## src/rtl/x_parity_sched.sv

```systemverilog
// rtl/x_parity_sched.sv - round-robin scheduler sharing one 32-bit XOR reduction among 2**IDW requesters
//
// Purpose: arbitrates burst requests from NREQ clients, streams the granted
// client's words through a single XOR reduction and returns one parity bit per
// completed burst, tagged with the requester index.
//
// Optional feature: define X_PARSCHED_TIMEOUT_EN to abort a burst after 31
// consecutive granted cycles without an accepted beat (reported on o_tout_o).
// Left undefined, a burst waits indefinitely and o_tout_o is tied low.
//
// Ports:
//   clk_i       clock, rising edge
//   rst_n_i     asynchronous active-low reset
//   req_i       per-requester request, held until its o_valid_o pulse
//   len_i       per-requester burst length minus 1, slice i = [i*LW +: LW]
//   din_i       per-requester data word, slice i = [i*32 +: 32]
//   dvalid_i    per-requester word valid
//   dready_o    per-requester word ready (one-hot or zero)
//   gnt_o       one-hot grant (or zero)
//   o_o         parity of the last completed burst
//   o_valid_o   one-cycle pulse, o_o/o_id_o updated
//   o_id_o      requester index of o_o
//   o_tout_o    one-cycle pulse, burst aborted by timeout
//   busy_o      high while a burst is granted or completing

module x_parity_sched #(
  parameter  int IDW  = 2,
  parameter  int LW   = 4,
  localparam int NREQ = 1 << IDW
) (
  input  logic                 clk_i,
  input  logic                 rst_n_i,
  input  logic [NREQ-1:0]      req_i,
  input  logic [NREQ*LW-1:0]   len_i,
  input  logic [NREQ*32-1:0]   din_i,
  input  logic [NREQ-1:0]      dvalid_i,
  output logic [NREQ-1:0]      dready_o,
  output logic [NREQ-1:0]      gnt_o,
  output logic                 o_o,
  output logic                 o_valid_o,
  output logic [IDW-1:0]       o_id_o,
  output logic                 o_tout_o,
  output logic                 busy_o
);

  typedef enum logic [1:0] {
    S_IDLE  = 2'd0,
    S_BURST = 2'd1,
    S_DONE  = 2'd2
  } state_e;

  state_e            state_q, state_d;
  logic [NREQ-1:0]   gnt_q,   gnt_d;
  logic [LW-1:0]     cnt_q,   cnt_d;
  logic              acc_q,   acc_d;
  logic [IDW-1:0]    last_q,  last_d;
  logic [IDW-1:0]    win_q,   win_d;
  logic              o_q,     o_d;
  logic [IDW-1:0]    o_id_q,  o_id_d;

`ifdef X_PARSCHED_TIMEOUT_EN
  localparam logic [4:0] TOUT_LAST = 5'd30;
  logic [4:0]        tcnt_q,  tcnt_d;
  logic              tout_q,  tout_d;
`endif

  // Round-robin search, starting one past the last served requester.
  logic              arb_found;
  logic [IDW-1:0]    arb_idx;
  logic [IDW-1:0]    arb_cand;

  always_comb begin
    arb_found = 1'b0;
    arb_idx   = last_q;
    arb_cand  = last_q;
    for (int k = 1; k <= NREQ; k++) begin
      // k == NREQ wraps back to last_q itself, so it is considered last.
      arb_cand = last_q + IDW'(k);
      if (!arb_found && req_i[arb_cand]) begin
        arb_found = 1'b1;
        arb_idx   = arb_cand;
      end
    end
  end

  // Datapath: the single shared reduction tree operates on the granted slice.
  logic [31:0]   word_sel;
  logic          word_par;
  logic          beat;
  logic [LW-1:0] len_sel;

  assign word_sel = din_i[int'(win_q)*32 +: 32];
  assign word_par = ^word_sel;
  assign beat     = (state_q == S_BURST) && dvalid_i[win_q];
  assign len_sel  = len_i[int'(arb_idx)*LW +: LW];

  always_comb begin
    state_d = state_q;
    gnt_d   = gnt_q;
    cnt_d   = cnt_q;
    acc_d   = acc_q;
    last_d  = last_q;
    win_d   = win_q;
    o_d     = o_q;
    o_id_d  = o_id_q;
`ifdef X_PARSCHED_TIMEOUT_EN
    tcnt_d  = tcnt_q;
    tout_d  = 1'b0;
`endif

    unique case (state_q)
      S_IDLE: begin
        if (arb_found) begin
          gnt_d          = '0;
          gnt_d[arb_idx] = 1'b1;
          win_d          = arb_idx;
          cnt_d          = len_sel;
          acc_d          = 1'b0;
          state_d        = S_BURST;
`ifdef X_PARSCHED_TIMEOUT_EN
          tcnt_d         = '0;
`endif
        end
      end

      S_BURST: begin
        if (beat && (cnt_q == '0)) begin
          // Final beat wins over a simultaneous request drop. The result is
          // registered here so o_o is already valid in the DONE cycle.
          acc_d   = acc_q ^ word_par;
          o_d     = acc_q ^ word_par;
          o_id_d  = win_q;
          state_d = S_DONE;
        end else if (!req_i[win_q]) begin
          gnt_d   = '0;
          last_d  = win_q;
          state_d = S_IDLE;
        end else if (beat) begin
          acc_d   = acc_q ^ word_par;
          cnt_d   = cnt_q - 1'b1;
`ifdef X_PARSCHED_TIMEOUT_EN
          tcnt_d  = '0;
`endif
        end else begin
`ifdef X_PARSCHED_TIMEOUT_EN
          // The 31st consecutive beatless cycle aborts the burst.
          if (tcnt_q == TOUT_LAST) begin
            gnt_d   = '0;
            last_d  = win_q;
            tout_d  = 1'b1;
            tcnt_d  = '0;
            state_d = S_IDLE;
          end else begin
            tcnt_d  = tcnt_q + 1'b1;
          end
`endif
        end
      end

      S_DONE: begin
        gnt_d   = '0;
        last_d  = win_q;
        state_d = S_IDLE;
      end

      default: begin
        gnt_d   = '0;
        state_d = S_IDLE;
      end
    endcase
  end

  always_ff @(posedge clk_i or negedge rst_n_i) begin
    if (!rst_n_i) begin
      state_q <= S_IDLE;
      gnt_q   <= '0;
      cnt_q   <= '0;
      acc_q   <= 1'b0;
      last_q  <= IDW'(NREQ - 1);
      win_q   <= '0;
      o_q     <= 1'b0;
      o_id_q  <= '0;
`ifdef X_PARSCHED_TIMEOUT_EN
      tcnt_q  <= '0;
      tout_q  <= 1'b0;
`endif
    end else begin
      state_q <= state_d;
      gnt_q   <= gnt_d;
      cnt_q   <= cnt_d;
      acc_q   <= acc_d;
      last_q  <= last_d;
      win_q   <= win_d;
      o_q     <= o_d;
      o_id_q  <= o_id_d;
`ifdef X_PARSCHED_TIMEOUT_EN
      tcnt_q  <= tcnt_d;
      tout_q  <= tout_d;
`endif
    end
  end

  assign gnt_o     = gnt_q;
  assign dready_o  = (state_q == S_BURST) ? gnt_q : '0;
  assign o_o       = o_q;
  assign o_id_o    = o_id_q;
  assign o_valid_o = (state_q == S_DONE);
  assign busy_o    = (state_q != S_IDLE);
`ifdef X_PARSCHED_TIMEOUT_EN
  assign o_tout_o  = tout_q;
`else
  assign o_tout_o  = 1'b0;
`endif

endmodule

```

## config.mk

```make
export PLATFORM = asap7
export DESIGN_NAME = x_parity_sched
export DESIGN_NICKNAME = d
export VERILOG_FILES = /design/src/rtl/x_parity_sched.sv
export SDC_FILE = /design/constraint.sdc
export NUM_CORES = 1
export LEC_CHECK = 0
export ABC_AREA = 1
export BUFFER_PORTS_ARGS = -buffer_cell BUFx2_ASAP7_75t_R
export CAP_MARGIN = 30
export CORE_ASPECT_RATIO = 0.5
export CORE_UTILIZATION = 28
export CORNER = BC
export DETAILED_ROUTE_END_ITERATION = 7
export SLEW_MARGIN = 20
export SYNTH_ARGS = -nofsm -noshare
export SYNTH_HDL_FRONTEND = slang
export SYNTH_SLANG_ARGS = --single-unit
```

## constraint.sdc

```tcl
# times in ps, capacitances in fF
create_clock -name clk_i -period 340 [get_ports clk_i]
set_clock_uncertainty 15 [all_clocks]
set_input_delay 34 -clock clk_i [delete_from_list [all_inputs] [get_ports clk_i]]
set_output_delay 34 -clock clk_i [all_outputs]
set_load 0.5 [all_outputs]
```

# Word level (Yosys, flattened, before mapping)
# Index checks and enable logic that the tools add are counted.
[totals]
n_memories = 0
regBits = 18
ram_bits = 0
wordCells = 98
mem_bits_ro = 0
output_inout_bits = 14
inputBits = 154
latch_bits = 0
[classes]
mul = 0
eq_ne = 10
n_shift = 2
magnitude_cmp = 7
n_reduce_logical = 22
div_mod_pow = 0
bitwise_logic = 1
n_mux = 44
add_sub_neg = 4
[op_table]
columns = ["operator", "n"]
rows = [
  ["128-bit by 8-bit variable part select with 32-bit output", 1],
  ["4-bit two-way mux", 8],
  ["32-bit parity", 1],
  ["2-bit by 3-bit less-than comparator with 1-bit output, second input constant", 6],
  ["2-bit two-way mux", 9],
  ["4-bit one-hot mux with 2 select lines", 2],
  ["16-bit by 5-bit variable part select with 4-bit output", 1],
  ["1-bit two-way mux", 15],
  ["1-bit binary-select mux with 2-bit select", 6],
  ["2-bit inequality test, second input constant", 4],
  ["2-bit one-hot mux with 2 select lines", 2],
  ["1-bit logical AND", 6],
  ["2-bit AND reduction", 3],
  ["3-bit AND reduction", 2],
  ["2-bit nonzero test", 3],
  ["5-bit AND reduction", 1],
  ["2-bit adder, second input constant", 2],
  ["4-bit zero test", 1],
  ["4-bit AND reduction", 1],
  ["4-bit by 1-bit subtractor with 4-bit output, second input constant", 1],
  ["1-bit zero test", 3],
  ["3-bit by 1-bit inequality test with 1-bit output, second input constant", 1],
  ["3-bit by 2-bit inequality test with 1-bit output, second input constant", 1],
  ["3-bit inequality test, second input constant", 1],
  ["9 further kinds", 9],
]

# Longest topological paths before layout
# Gate-level depths: netlist (run 1).
[depth]
depth_word = 19
mapped_depth = 14
ltp_nobuf = 13

# Least setup slack after synthesis (run 1)
# OpenSTA, ideal clock, no wires.
[synth_timing]
path_kind = "register to register"
startpoint = "register last_q[1]"
endpoint = "register cnt_q[0]"
path_stages_with_launch = 14
setup_time_ps = 15.1
arrival_ps = 227.4
path_slack_ps = 82.5
t_required_ps = 309.9
cell_sequence = "DFFASRHQNx1 -> XOR2x2 -> INVx1 -> NOR2x1 -> NOR2x2 -> INVx2 -> OA21x2 -> BUFx6f -> BUFx12f -> OA21x2 -> OAI21x1 -> NAND2x1 -> AOI21x1 -> OAI21x1"
[synth_between]
elab_chain_cells = 16
[synth_rtl]
columns = ["item", "line_no", "source"]
rows = [
  ["start: declaration", "56", "logic [IDW-1:0] last_q, last_d;"],
  ["start signal: assignment", "179", "last_q <= IDW'(NREQ - 1);"],
  ["start signal: assignment", "192", "last_q <= last_d;"],
  ["2-bit by 1-bit adder with 2-bit output", "78", "arb_cand = last_q + IDW'(k);"],
  ["1-bit binary-select mux with 2-bit select", "79", "if (!arb_found && req_i[arb_cand]) begin"],
  ["1-bit two-way mux (not written as such)", "79", ""],
  ["1-bit two-way mux", "79", ""],
  ["1-bit zero test", "79", ""],
  ["1-bit logical AND", "79", ""],
  ["1-bit two-way mux", "79", ""],
  ["1-bit zero test", "79", ""],
  ["1-bit logical AND", "79", ""],
  ["1-bit two-way mux", "79", ""],
  ["1-bit zero test", "79", ""],
  ["1-bit logical AND", "79", ""],
  ["2-bit two-way mux", "79", ""],
  ["16-bit by 5-bit variable part select with 4-bit output", "95", "assign len_sel = len_i[int'(arb_idx)*LW +: LW];"],
  ["4-bit two-way mux", "113", "if (arb_found) begin"],
  ["4-bit one-hot mux with 2 select lines", "111", "unique case (state_q)"],
  ["end signal: assignment", "190", "cnt_q <= cnt_d;"],
  ["end: declaration", "54", "logic [LW-1:0] cnt_q, cnt_d;"],
]
# Parallel ways exist; a longest one is shown, timed or not. The select of a mux whose other input is x is not followed.
# A chain may end at the register's enable or synchronous reset.

# Worst setup path in the final report (run 1)
[layout_timing]
startpoint = "register win_q[0]"
endpoint = "register o_q (netlist: o_o)"
[layout_between]
elab_chain_cells = 5
[layout_rtl]
columns = ["item", "line_no", "source"]
rows = [
  ["start: declaration", "57", "logic [IDW-1:0] win_q, win_d;"],
  ["start signal: assignment", "193", "win_q <= win_d;"],
  ["parallel branches: the longest is 5 deep, another holds 128-bit by 8-bit variable part select with 32-bit output", "n/a", ""],
  ["end signal: assignment", "181", "o_q <= 1'b0;"],
  ["end signal: assignment", "194", "o_q <= o_d;"],
  ["end: declaration", "58", "logic o_q, o_d;"],
]
# Several ways; the timed one is not identified. The select of a mux whose other input is x is not followed.

==> results of run 1 <==
kinds of logic after synthesis:
| logic type | count (synthesis) | share of synthesized area [%] |
|---|---|---|
| AO/OA/AOI/OAI | 121 | 27.5 |
| XOR/XNOR | 77 | 24.9 |
| buffers and inverters | 61 | 9.54 |
| flip-flops | 18 | 13.8 |
| other | 2 | 0.177 |
| AND/OR/NAND/NOR | 120 | 24.0 |
metrics by stage:
step,area (um^2),setup slack (ps),instances,util [%],hold slack [ps]
floorplan,50.2,82.5,416,-,-6.79
global placement,62.4,47.4,636,36.3,29.6
finish,62.7,41.2,640,36.5,0.177
CTS,62.7,42.2,640,36.5,0.105
detailed placement,62.4,45.1,636,36.3,29.5
global route,62.7,30.2,640,36.5,1.05
cells in the mapped netlist, drive strengths merged:
cell       number
TIELO           1
OAI22           1
AOI21          43
AO32            6
INV            41
NAND3           1
BUF            20
DFFASRHQN      18
OA21           14
XOR2           48
AO21           12
AND3           10
XNOR2          29
NAND2          59
TIEHI           1
AND2            8
NOR2           31
OAI21          45
NOR3           10
OR4             1
registers in the layout (all words and copies together), names as in the netlist:
signal and cells:
state_q 2, cnt_q 4, last_q 2, win_q 2, acc_q 1, o_o 1
o_id_o 2, gnt_o 4
cells in the final DEF (no fill, tap or decap), types with 2 or more instances in the layout:
cell type	instances
BUFx4	3
BUFx2	167
INVx1	33
AND3x1	10
AO21x1	11
NAND2x2	5
INVx5	2
NOR3x1	10
NOR2x1	27
NAND2x1	54
DFFASRHQNx1	18
AOI21x1	43
TIEHIx1	18
XNOR2x2	29
OA21x2	14
XOR2x2	48
BUFx3	3
BUFx6f	3
AND2x2	7
OAI21x1	45
NOR2x2	4
INVx3	2
AO32x1	5
INVx2	3
cell type report:
cell class / instances / area share, %
tie: 19 / 1.32
multi-input combinational: 318 / 60.4
clock buffer: 3 / 0.488
inverter: 41 / 3.28
timing repair buffer: 173 / 20.5
sequential: 18 / 10.9
tap: 68 / 3.16
critical path, stage by stage, from the launching register on:
cell,delay [ps]
DFFASRHQNx1,52
BUFx6f,26
BUFx6f,27
AOI21x1,14
OAI21x1,11
NAND2x1,12
XOR2x2,26
XOR2x2,24
XNOR2x2,23
INVx1,8
AOI21x1,15
OAI21x1,9
NAND2x1,9
path summary, 6_finish.rpt:
kind	startpoint	end	slack, ps	depth (start not counted)
setup / recovery	win_q[0]$_DFFE_PN0P_	o_o$_DFFE_PN0P_	41	12
hold / removal	rst_n_i	gnt_o[2]$_DFFE_PN0P_	0.2	2
hold reg to reg	gnt_o[3]$_DFFE_PN0P_	gnt_o[3]$_DFFE_PN0P_	33	2
min in group clk_i	len_i[14]	cnt_q[2]$_DFFE_PN0P_	21	6
max in group asynchronous	rst_n_i	last_q[0]$_DFFE_PN1P_	277	2
setup reg to reg	win_q[0]$_DFFE_PN0P_	o_o$_DFFE_PN0P_	41	12
layer usage:
layer,routed length [um],vias to the layer above,track usage (%)
M1,-,1618,-
M2,402,1962,11.8
M3,496,228,11.3
M4,83,116,1.70
M5,125,0,3.67
M6,0,0,0
M7,0,-,0
==> metrics.md, run 1 <==
| Metric | Value |
|---|---|
| Floorplan die height | `11.4 um` |
| Vias/cell | `6.13` |
| Ant diodes | `0` |
| FF+latch area | `~6.8 um^2` |
| DR WL/cell | `1.73 um` |
| Fill cells | `between 800 and 900` |
| Root buffer selected by CTS | `BUFx4` |
| Largest cells by area after synthesis | `XOR2x2 (16%), DFFASRHQNx1 (14%), OAI21x1 (11%), AOI21x1 (10%), NAND2x1 (9.5%)` |
| Starting Density | `28.8%` |
| Pins Over Slew Limit | `0` |
| Core Footprint | `~170 um^2` |
| Sequential cell area fraction in the yosys report | `between 10 and 15%` |
| WS Path Type | `flip-flop to flip-flop` |
| Clock latency on the worst-skew pair | `38 ps` |
| Post-Route WL | `1110 um` |
| Status | `complete, no violations` |
| Setup bufs post-CTS | `0` |
| GRT Total Usage | `5.79%` |
| Final setup violation count | `0` |
| Clock sinks | `18` |
| Port bufs | `between 150 and 200` |
| Remaining routing DRC violations | `0` |
| Syn_area_per_cell | `0.124 um^2` |
| Cells after Synth | `399` |
| H-tree levels | `1` |
| Leading area contributor after synthesis | `XOR2x2` |
| Layout area overhead | `26.7%` |
| Max Clock Freq | `between 3000 and 4000 MHz` |
| Share of cells above drive strength 1 | `around 51%` |
| Multi-input gate area in the final layout | `approximately 38 um^2` |
| CP Data Arrival Time | `~310 ps` |
| CP endpoint kind | `flip-flop` |
| Number of global-route vias before repair | `4,142` |
| Slew HR | `a little over two thirds` |
| Vias | `a little under 4,000` |
| Worst Path Required | `350 ps` |
| Global route overflow | `0` |
| Period utilization | `87.9%` |
| Initial DRC count | `68` |
| CTS max path bufs | `2` |
| Die width | `approximately 21 um` |
| Post_cts resized | `0` |
| Detailed Place HPWL | `~1000 um` |
| Synth cell types | `33` |
| FF+latch count, synth | `18` |
| Post-Syn Area | `approximately 49 um^2` |
| Die ar. | `237 um^2` |
| Ports | `between 150 and 200` |
| CTS tree | `done` |
| Setup tns final | `0 ps` |
| Period minus WS final | `299 ps` |
| Largest net degree at the start of global routing | `25` |
| FP Rows | `34` |
| CTS buffer count | `3` |
| Synth top area share | `15.6%` |
| TritonRoute pass-1 iters | `3` |
| Ys Warns | `1` |
| Nets | `728` |
| Worst hold path type | `primary input to async pin` |
| Max_cap viols | `0` |
| CP Max Fanout | `22` |
| Slew @ Worst Pin | `around 95 ps` |
| Startpoint Class | `flip-flop` |
| Final hold vios | `0` |
| Hold-fix buffers, CTS | `1` |
| Worst-path clk slew | `16 ps` |
| Unrepaired setup endpoints after global routing | `false` |
| First-pass GRT wire length | `roughly 1800 um` |
| Gp weighted congestion | `0.568` |
| Post-route ant nets | `0` |
Power of run 1 is left out: the tool's default activity adds up to more than one toggle a clock period on the data nets, which glitch-free logic cannot reach.
==> inputs of run 2 (changes only) <==
CELL_PAD_IN_SITES_DETAIL_PLACEMENT = 2   (was unset)
CELL_PAD_IN_SITES_GLOBAL_PLACEMENT = 2   (was unset)
PLACE_DENSITY_LB_ADDON = 0.1   (was unset)
==> run 2 against run 1 <==
Effect of this change:
- sequential cell count did not move
- routed wire length up 14%
- die area unchanged
- non-clock buffer count up 2
- design area rose by 0.33%
- via count is essentially flat
- setup slack got worse by 33 ps
- register-to-register slack worse by 33 ps
- global-route usage up 0.70 points
- core utilization is 0.12 points higher
- count of clock-buffer cells in the layout grew 1
- final cell count is 0.47% higher
==> metrics.md, run 2 (synthesis results as in run 1) <==
| Metric | Value |
|---|---|
| CTS tree | `done` |
| DR WL/cell | `1.96 um (+14%)` |
| Die ar. | `237 um^2 (unchanged)` |
| Post-Route WL | `1260 um (+14%)` |
| Final hold vios | `0 (unchanged)` |
| Vias/cell | `6.11 (-0.39%)` |
| Port bufs | `166 (unchanged)` |
| Clock latency on the worst-skew pair | `39 ps (about the same)` |
| FP Rows | `34 (unchanged)` |
| Post_cts resized | `0 (unchanged)` |
| Setup bufs post-CTS | `0 (unchanged)` |
| Period minus WS final | `332 ps (+32.9 ps)` |
| First-pass GRT wire length | `2030 um (+11%)` |
| Fill cells | `1,128 (+28%)` |
| CTS buffer count | `3 (unchanged)` |
| RR Endpoint | `cnt_q[1]$_DFFE_PN0P_` |
| Status | `complete, no violations` |
| Max_cap viols | `0 (unchanged)` |
| Clock sinks | `18 (unchanged)` |
| Global route overflow | `0 (unchanged)` |
| Setup slack, reg-to-reg | `8 ps (-33 ps)` |
| Die width | `20.8 um (unchanged)` |
| Floorplan die height | `11.4 um (unchanged)` |
| Core Footprint | `172 um^2 (unchanged)` |
| Root buffer selected by CTS | `BUFx4` |
| Slew HR | `69.9% (-0.26 points)` |
| Share of cells above drive strength 1 | `51.7% (+0.25 points)` |
| CP Max Fanout | `36 (+64%)` |
| Startpoint Class | `flip-flop` |
| Ports | `168 (unchanged)` |
| FF-to-FF path depth | `10 (-2)` |
| Max Clock Freq | `3010 MHz (-9.9%)` |
| Final setup violation count | `0 (unchanged)` |
| Hold-fix buffers, CTS | `3 (+2)` |
| Unrepaired setup endpoints after global routing | `false` |
| TritonRoute pass-1 iters | `3 (unchanged)` |
| Worst Path Required | `359 ps (+9 ps)` |
| Layout area overhead | `27.2%` |
| H-tree levels | `1 (unchanged)` |
| Leading cell types in the layout, fill and taps excluded | `BUFx2 (169), NAND2x1 (54), XOR2x2 (48), OAI21x1 (45), AOI21x1 (43)` |
| Gp weighted congestion | `0.532 (-6.5%)` |
| Worst-path clk slew | `16 ps (about the same)` |
| Vias | `3,927 (+0.076%)` |
| CP Data Arrival Time | `350 ps (+41 ps)` |
| Slew @ Worst Pin | `96.2 ps (+0.847 ps)` |
| Starting Density | `28.8% (unchanged)` |
| Nets | `730 (+0.27%)` |
| Initial DRC count | `49 (-28%)` |
| Detailed Place HPWL | `1120 um (+12%)` |
| CTS max path bufs | `2 (unchanged)` |
| Ant diodes | `0 (unchanged)` |
| GRT Total Usage | `6.49% (+0.70 points)` |
| Pins Over Slew Limit | `0 (unchanged)` |
| Worst hold path type | `primary input to async pin` |
| CP endpoint kind | `flip-flop` |
| Setup tns final | `0 ps (unchanged)` |
| Remaining routing DRC violations | `0 (unchanged)` |
| Number of global-route vias before repair | `4,211 (+1.7%)` |
| Period utilization | `97.6% (+9.7 points)` |
| WS Path Type | `flip-flop to flip-flop` |
| Largest net degree at the start of global routing | `37 (+48%)` |
| Post-route ant nets | `0 (unchanged)` |
| Reg-to-Reg Start | `win_q[0]$_DFFE_PN0P_` |
| Leading cell type in the layout, fill and taps excluded | `BUFx2` |
-- run 2: changes by cell type in the layout (fill, tap and decap cells not counted) --
cell    previous run  this run
BUFx2            167       169
BUFx3              3         5
BUFx6f             3         1
BUFx8              0         1
-- run 2: how the worst max path moves through the flow --
stage                                     start                   end  slack [ps]  cells after the start
final                      win_q[0]$_DFFE_PN0P_  cnt_q[1]$_DFFE_PN0P_           8                     10
after detailed placement   win_q[0]$_DFFE_PN0P_     acc_q$_DFFE_PN0P_          28                     12
after global placement     win_q[0]$_DFFE_PN0P_       o_o$_DFFE_PN0P_          32                     12
after CTS                  win_q[0]$_DFFE_PN0P_     acc_q$_DFFE_PN0P_          27                     12
after global routing       win_q[0]$_DFFE_PN0P_  cnt_q[2]$_DFFE_PN0P_         0.8                     10
after floorplan           last_q[1]$_DFFE_PN1P_  cnt_q[0]$_DFFE_PN0P_          83                     13
-- run 2: layer usage --
| layer | track usage [%] | wire length, um | vias to the layer above |
|---|---|---|---|
| M7 | 0 | 0 | - |
| M6 | 0 | 0 | 0 |
| M5 | 3.20 | 103 | 0 |
| M4 | 3.19 | 135 | 91 |
| M3 | 11.2 | 495 | 210 |
| M2 | 14.4 | 528 | 2003 |
| M1 | - | - | 1623 |
-- run 2: layout make-up --
type	instances	area [um^2]	share of cell area [%]
Timing Repair Buffer	175	12.9	20.5
Tie cell	19	0.831	1.32
Multi-Input combinational cell	318	37.9	60.2
Inverter	41	2.06	3.27
Sequential cell	18	6.82	10.8
Clock buffer	4	0.481	0.764
Tap cell	68	1.98	3.15
-- run 2: critical path, stage by stage, from the launching register on --
cell and delay (ps):
DFFASRHQNx1 54, BUFx6f 26, NAND2x1 23, AO32x2 27
NOR2x2 11, NAND2x2 22, INVx5 8, AO21x1 20
OR4x1 60, NAND2x2 19, OAI21x1 10
-- run 2: stage by stage --
step	cells	hold WS [ps]	instance area [um^2]	utilization, %	setup WS [ps]
2_1_floorplan	416	-6.79	50.2	-	82.5
3_3_place_gp	636	28.1	62.2	36.2	32.0
3_5_place_dp	636	29.0	62.2	36.2	27.9
4_1_cts	643	5.90	62.9	36.6	27.1
5_1_grt	643	8.21	62.9	36.6	0.814
6_report	643	6.96	62.9	36.6	8.32
Power of run 2 is left out for the same reason.
